## config.mk

```make
export PLATFORM = ihp-sg13g2
export DESIGN_NAME = branch_predictor_flat
export DESIGN_NICKNAME = d
export VERILOG_FILES = /design/src/rtl/branch_predictor_if.sv /design/src/rtl/branch_predictor.sv /design/src/flat_wrapper.sv
export SDC_FILE = /design/constraint.sdc
export NUM_CORES = 2
export LEC_CHECK = 0
export BUFFER_PORTS_ARGS = -buffer_cell sg13g2_buf_2
export CORE_ASPECT_RATIO = 1.1
export CORE_UTILIZATION = 56
export CTS_CLUSTER_DIAMETER = 200
export DETAILED_ROUTE_END_ITERATION = 16
export PLACE_DENSITY = 0.76
export SLEW_MARGIN = 10
export SYNTH_ARGS = -nofsm -noshare
export SYNTH_HDL_FRONTEND = slang
export SYNTH_SLANG_ARGS = --single-unit
export TNS_END_PERCENT = 10
```

## constraint.sdc

```tcl
create_clock -name CLK -period 2.3 [get_ports CLK]
set_clock_uncertainty 0.15 [all_clocks]
set_input_delay 0 -clock CLK [delete_from_list [all_inputs] [get_ports CLK]]
set_output_delay 0 -clock CLK [all_outputs]
set_load 0.02 [all_outputs]
```

## src/rtl/branch_predictor_if.sv

```systemverilog
// rtl/branch_predictor_if.sv - fetch lookup and EX training/redirect signals of the branch predictor
// Stats counters appear only when BP_STATS_EN is defined.
interface branch_predictor_if;
  logic [31:0] if_pc;
  logic        predict_taken;
  logic [31:0] predict_target;
  logic        stall;
  logic        ex_branch;
  logic [31:0] ex_pc;
  logic        ex_taken;
  logic [31:0] ex_target;
  logic        ex_pred_taken;
  logic [31:0] ex_pred_target;
  logic        branch_predicted;
  logic [31:0] correct_pc;
`ifdef BP_STATS_EN
  logic [31:0] stat_branches;
  logic [31:0] stat_mispredicts;

  modport master (
    output if_pc, stall, ex_branch, ex_pc, ex_taken, ex_target, ex_pred_taken, ex_pred_target,
    input  predict_taken, predict_target, branch_predicted, correct_pc,
    input  stat_branches, stat_mispredicts
  );
  modport slave (
    input  if_pc, stall, ex_branch, ex_pc, ex_taken, ex_target, ex_pred_taken, ex_pred_target,
    output predict_taken, predict_target, branch_predicted, correct_pc,
    output stat_branches, stat_mispredicts
  );
`else
  modport master (
    output if_pc, stall, ex_branch, ex_pc, ex_taken, ex_target, ex_pred_taken, ex_pred_target,
    input  predict_taken, predict_target, branch_predicted, correct_pc
  );
  modport slave (
    input  if_pc, stall, ex_branch, ex_pc, ex_taken, ex_target, ex_pred_taken, ex_pred_target,
    output predict_taken, predict_target, branch_predicted, correct_pc
  );
`endif
endinterface

```

## src/rtl/branch_predictor.sv

```systemverilog
// rtl/branch_predictor.sv - direct-mapped BTB with 2-bit saturating counters for the IF stage
// Optional BP_STATS_EN adds saturating branch / mispredict counters.
module branch_predictor #(
  parameter int ENTRIES = 16
) (
  input logic              CLK,
  input logic              nRST,
  branch_predictor_if.slave bp
);
  localparam int IDX   = $clog2(ENTRIES);
  localparam int TAG_W = 30 - IDX;

  logic             valid_q  [ENTRIES];
  logic [TAG_W-1:0] tag_q    [ENTRIES];
  logic [31:0]      target_q [ENTRIES];
  logic [1:0]       ctr_q    [ENTRIES];

  logic [IDX-1:0]   rd_idx;
  logic [TAG_W-1:0] rd_tag;
  logic             rd_hit;
  logic [IDX-1:0]   wr_idx;
  logic [TAG_W-1:0] wr_tag;
  logic             wr_hit;
  logic             upd;
  logic [1:0]       ctr_next;

  // Lookup reads registered state only, so a same-cycle update is not bypassed.
  assign rd_idx = bp.if_pc[IDX+1:2];
  assign rd_tag = bp.if_pc[31:IDX+2];
  assign rd_hit = valid_q[rd_idx] && (tag_q[rd_idx] == rd_tag);

  assign bp.predict_taken  = rd_hit && ctr_q[rd_idx][1];
  assign bp.predict_target = bp.predict_taken ? target_q[rd_idx] : bp.if_pc + 32'd4;

  assign bp.branch_predicted = !bp.ex_branch ||
                               ((bp.ex_pred_taken == bp.ex_taken) &&
                                (!bp.ex_taken || (bp.ex_pred_target == bp.ex_target)));
  assign bp.correct_pc       = bp.ex_taken ? bp.ex_target : bp.ex_pc + 32'd4;

  // A stalled EX branch is held for several cycles but must train only once.
  assign upd    = bp.ex_branch && !bp.stall;
  assign wr_idx = bp.ex_pc[IDX+1:2];
  assign wr_tag = bp.ex_pc[31:IDX+2];
  assign wr_hit = valid_q[wr_idx] && (tag_q[wr_idx] == wr_tag);

  always_comb begin
    ctr_next = ctr_q[wr_idx];
    if (wr_hit) begin
      if (bp.ex_taken) begin
        if (ctr_q[wr_idx] != 2'b11) ctr_next = ctr_q[wr_idx] + 2'd1;
      end else begin
        if (ctr_q[wr_idx] != 2'b00) ctr_next = ctr_q[wr_idx] - 2'd1;
      end
    end else begin
      ctr_next = bp.ex_taken ? 2'b10 : 2'b01;
    end
  end

  always_ff @(posedge CLK or negedge nRST) begin
    if (!nRST) begin
      for (int i = 0; i < ENTRIES; i++) begin
        valid_q[i]  <= 1'b0;
        tag_q[i]    <= '0;
        target_q[i] <= 32'd0;
        ctr_q[i]    <= 2'b01;
      end
    end else if (upd) begin
      valid_q[wr_idx]  <= 1'b1;
      tag_q[wr_idx]    <= wr_tag;
      target_q[wr_idx] <= bp.ex_target;
      ctr_q[wr_idx]    <= ctr_next;
    end
  end

`ifdef BP_STATS_EN
  logic [31:0] branches_q;
  logic [31:0] mispredicts_q;

  always_ff @(posedge CLK or negedge nRST) begin
    if (!nRST) begin
      branches_q    <= 32'd0;
      mispredicts_q <= 32'd0;
    end else if (upd) begin
      if (branches_q != 32'hFFFF_FFFF) branches_q <= branches_q + 32'd1;
      if (!bp.branch_predicted && (mispredicts_q != 32'hFFFF_FFFF))
        mispredicts_q <= mispredicts_q + 32'd1;
    end
  end

  assign bp.stat_branches    = branches_q;
  assign bp.stat_mispredicts = mispredicts_q;
`endif
endmodule

```

## src/flat_wrapper.sv

```systemverilog
// flat-port wrapper written by rule: the top's interface ports become plain ports
module branch_predictor_flat 
#(
  parameter int ENTRIES = 16
)
  (CLK, nRST, bp_if_pc, bp_stall, bp_ex_branch, bp_ex_pc, bp_ex_taken, bp_ex_target, bp_ex_pred_taken, bp_ex_pred_target, bp_predict_taken, bp_predict_target, bp_branch_predicted, bp_correct_pc);
  branch_predictor_if bp_i ();
  input logic CLK;
  input logic nRST;
  input wire logic [$bits(bp_i.if_pc)-1:0] bp_if_pc;
  input wire logic [$bits(bp_i.stall)-1:0] bp_stall;
  input wire logic [$bits(bp_i.ex_branch)-1:0] bp_ex_branch;
  input wire logic [$bits(bp_i.ex_pc)-1:0] bp_ex_pc;
  input wire logic [$bits(bp_i.ex_taken)-1:0] bp_ex_taken;
  input wire logic [$bits(bp_i.ex_target)-1:0] bp_ex_target;
  input wire logic [$bits(bp_i.ex_pred_taken)-1:0] bp_ex_pred_taken;
  input wire logic [$bits(bp_i.ex_pred_target)-1:0] bp_ex_pred_target;
  output wire logic [$bits(bp_i.predict_taken)-1:0] bp_predict_taken;
  output wire logic [$bits(bp_i.predict_target)-1:0] bp_predict_target;
  output wire logic [$bits(bp_i.branch_predicted)-1:0] bp_branch_predicted;
  output wire logic [$bits(bp_i.correct_pc)-1:0] bp_correct_pc;
  assign bp_i.if_pc = bp_if_pc;
  assign bp_i.stall = bp_stall;
  assign bp_i.ex_branch = bp_ex_branch;
  assign bp_i.ex_pc = bp_ex_pc;
  assign bp_i.ex_taken = bp_ex_taken;
  assign bp_i.ex_target = bp_ex_target;
  assign bp_i.ex_pred_taken = bp_ex_pred_taken;
  assign bp_i.ex_pred_target = bp_ex_pred_target;
  assign bp_predict_taken = bp_i.predict_taken;
  assign bp_predict_target = bp_i.predict_target;
  assign bp_branch_predicted = bp_i.branch_predicted;
  assign bp_correct_pc = bp_i.correct_pc;
  branch_predictor #(.ENTRIES(ENTRIES)) u_core (.CLK(CLK), .nRST(nRST), .bp(bp_i));
endmodule
```

==> summary.md <==
| Metric | Value |
|---|---|
| Placed cell area | 98700 µm² |
| Netlist cell types | 34 |
| Post-synth top area share | 0.513 |
| First-pass DRT Iterations | 5 |
| Yosys reg bits | 976 |
| Pin count of the biggest net entering global routing | 17 |
| Critical path arrival | around 2500 ps |
| CTS tree | done |
| Final hold vios | 0 |
| Sequential Power Share | 0.554 |
| R2R Setup Slk | 40 ps |
| Critical path endpoint category | output port |
| Share of layout cells above drive strength 1 | 0.150 |
| Clk slew on worst S/H paths | 20 ps |
| Tapcells | 0 |
| Grt Metal3 use | 0.242 |
| Yosys top cell by area | dfrbpq_1 |
| Max-fanout violation count | 1 |
| Sequential element share of the synthesized area | 0.513 |
| Drc violations | 0 |
| Place WS | -631 ps |
| Ys Warns | 1 |
| Post-synthesis cell area | 93200 µm² |
| PnR worst setup slack | -392 ps |
| Clock latency on the worst-skew pair | 410 ps |
| Setup CP Type | flip-flop to output port |
| Port bufs | 199 |
| WP data required | about 2200 ps |
| Post-DRT Antenna Nets | 0 |
| Cells after Synth | between 3000 and 4000 |
| Logic pwr share | 0.126 |
| Clk sinks | 976 |
| Pint | 42.3 mW |
| Worst slew pin tran | 531 ps |
| Routed vias/inst | 7.75 |
| Max Cap Viol | 0 |
| Fin crit period | 2690 ps |
| Syn_area_per_cell | 26.0 µm² |
| Slew HR | 0.788 |
| Metal4 Track Usage GR | 0.00985 |
| GRT Max-Usage Layer | Metal2 |
| Final setup fails | 34 |
| P_leak | 4490 nW |
| Final Max Slew Viols | 0 |
| Final hold slack | 81.4 ps |
| I/O Pins | 200 |
| Hold Path Class | input pin to output port |
| Core area | 164000 µm² |
| Maximum clock path buffer count | 4 |
| Routed len/inst | about 50 µm |
| P_sw | 9.59 mW |
| Vias | between 30000 and 40000 |
| Initial antenna violation count | 1 |
| GP Congestion | 0.571 |
| Tcrit/Tclk final | 1.17 |
| Total power | 51.9 mW |
| Std-Cell Rows | 112 |
| Die X | approximately 420 µm |
| Sw frac | 0.185 |
| Syn_nets | 3717 |
| Failing checks | max-fanout violations, negative setup slack |
| First-pass GRT wire length | 317000 µm |
| Die Ht | 463 µm |
| RSZ-0062 raised after global routing | true |
| Area Growth Syn to Fin | 16.3% |
| Design area | ~110000 µm² |
| Inserted Clock Buffers | 171 |
| Area contributors post-synth | dfrbpq_1, mux2_1, mux4_1 |
| Setup crit start kind | flip-flop |
| Total GRT Usage | 0.143 |
| Main synth FF type | dfrbpq_1 |
| GRT overflow | 0 |
| Peak Freq | 372 MHz |
| HPWL after DPL | around 170000 µm |
| Root Buffer | buf_16 |
| Vias in the first global route | 36153 |
| Final #Nets | 4628 |
| Drt initial violations | 2689 |
| Initial Util | 0.567 |
| Metal2 GRT Util | 0.325 |
| Status | finished with violations |
| Final wirelength | 224000 µm |
| Clock share of power | 0.320 |
| Worst IR drop on VDD | 8.33 mV |
| H-tree depth | 5 |
| Die area | 196000 µm² |
| Worst Path Max Fanout | 8 |
| Pwr per Cell Area | 479 nW/µm² |
## critical path, cell delays in order (launching register included)
cell and delay [ps]:
dfrbpq_2 200, mux4_1 190, nor2b_2 130, a21oi_2 40
o21ai_1 260, xnor2_1 180, and4_1 180, nand4_1 140
nor4_2 190, buf_2 160, buf_16 100, buf_16 80
mux2_1 180, buf_8 100
## metal layers
layer	wire, µm	share of wire
Metal5	1850	0.0083
Metal4	11700	0.052
Metal3	103000	0.46
Metal2	107000	0.48
## Yosys cell counts (all sizes together) (4+ instances only)
library cell  instances
buf                 412
a21o                  7
and4                 11
a221oi               12
a21oi                48
nand3                38
o21ai                95
inv                  59
nor2                 55
nor2b                 6
xnor2               102
a22oi                25
nor3                 23
nand3b                7
dfrbpq              976
and3                  5
or2                  22
and2                 18
or4                   4
xor2                 48
mux2               1040
mux4                376
nand2               111
nand2b               29
nor4                 24
nand4                28
## cell families after synthesis
kind of cell / Yosys count / synth area share
buffers and inverters: 471 / 0.0504
XOR/XNOR: 150 / 0.0234
AND/OR/NAND/NOR: 383 / 0.0370
AO/OA/AOI/OAI: 187 / 0.0197
multiplexers: 1416 / 0.356
flip-flops: 976 / 0.513
## registers in the layout (all words and copies together), names as in the netlist
signal	flops
u_core.target_q	512
u_core.tag_q	416
u_core.ctr_q	32
u_core.valid_q	16
## power groups by stage
stage	Combinational (mW)	Sequential [mW]	Clock, mW
finish	6.56	28.8	16.6
global route	6.94	29.0	17.1
CTS	6.43	28.7	16.5
detailed placement	6.26	28.8	0
global placement	6.16	28.8	0
floorplan	4.55	28.2	0
## metrics by stage
step / utilization / setup TNS (ps) / std cells
4_1_cts: 0.657 / -8470 / 4490
5_1_grt: 0.659 / -16210 / 4498
3_5_place_dp: 0.601 / -190720 / 4240
6_report: 0.659 / -11690 / 4500
3_3_place_gp: 0.600 / -12580 / 4238
2_1_floorplan: - / 0 / 3583
## placed cells by master (no fill, tap or decap), types with 12 or more instances in the layout
cell / synthesis / final
a21oi_1: 48 / 44
a221oi_1: 12 / 12
a22oi_1: 25 / 25
and2_1: 18 / 18
buf_1: 217 / 630
buf_16: 3 / 185
buf_2: 109 / 326
buf_4: 32 / 48
buf_8: 51 / 74
dfrbpq_1: 976 / 964
dfrbpq_2: 0 / 12
dlygate4sd3_1: 0 / 64
inv_1: 57 / 57
mux2_1: 1040 / 1039
mux4_1: 376 / 376
nand2_1: 111 / 110
nand2b_1: 29 / 29
nand3_1: 38 / 38
nand4_1: 28 / 28
nor2_1: 55 / 55
nor3_1: 21 / 17
nor4_1: 21 / 14
o21ai_1: 95 / 95
or2_1: 22 / 22
xnor2_1: 102 / 102
xor2_1: 48 / 48
## timing repair
item,4_1_cts,5_1_grt
setup buffers,9,8
gates resized for setup,25,36
pin swaps,14,12
hold buffers,64,0
setup endpoints to repair,84,85
endpoints found under the hold margin,699,0
## worst paths after layout
kind | from | to | cells after the start
hold reg to reg | u_core.ctr_q[22] | u_core.ctr_q[22] | 2
min in group asynchronous | nRST | u_core.target_q[449] | 3
setup reg to reg | u_core.tag_q[291] | u_core.ctr_q[31] | 12
hold / removal | bp_ex_pc[1] | bp_correct_pc[1] | 3
setup / recovery | u_core.tag_q[366] | bp_predict_target[15] | 13
max in group asynchronous | nRST | u_core.target_q[47] | 6
## layout make-up
cell class | count | area (µm²)
diodes | 2 | 10.9
clock buffers | 177 | 8030
fillers | 6740 | 56000
inverters | 59 | 325
multi-input cells | 2136 | 40800
flip-flops and latches | 976 | 47800
repair buffers | 1150 | 11400
No activity file was read; power rests on OpenSTA's default activity.
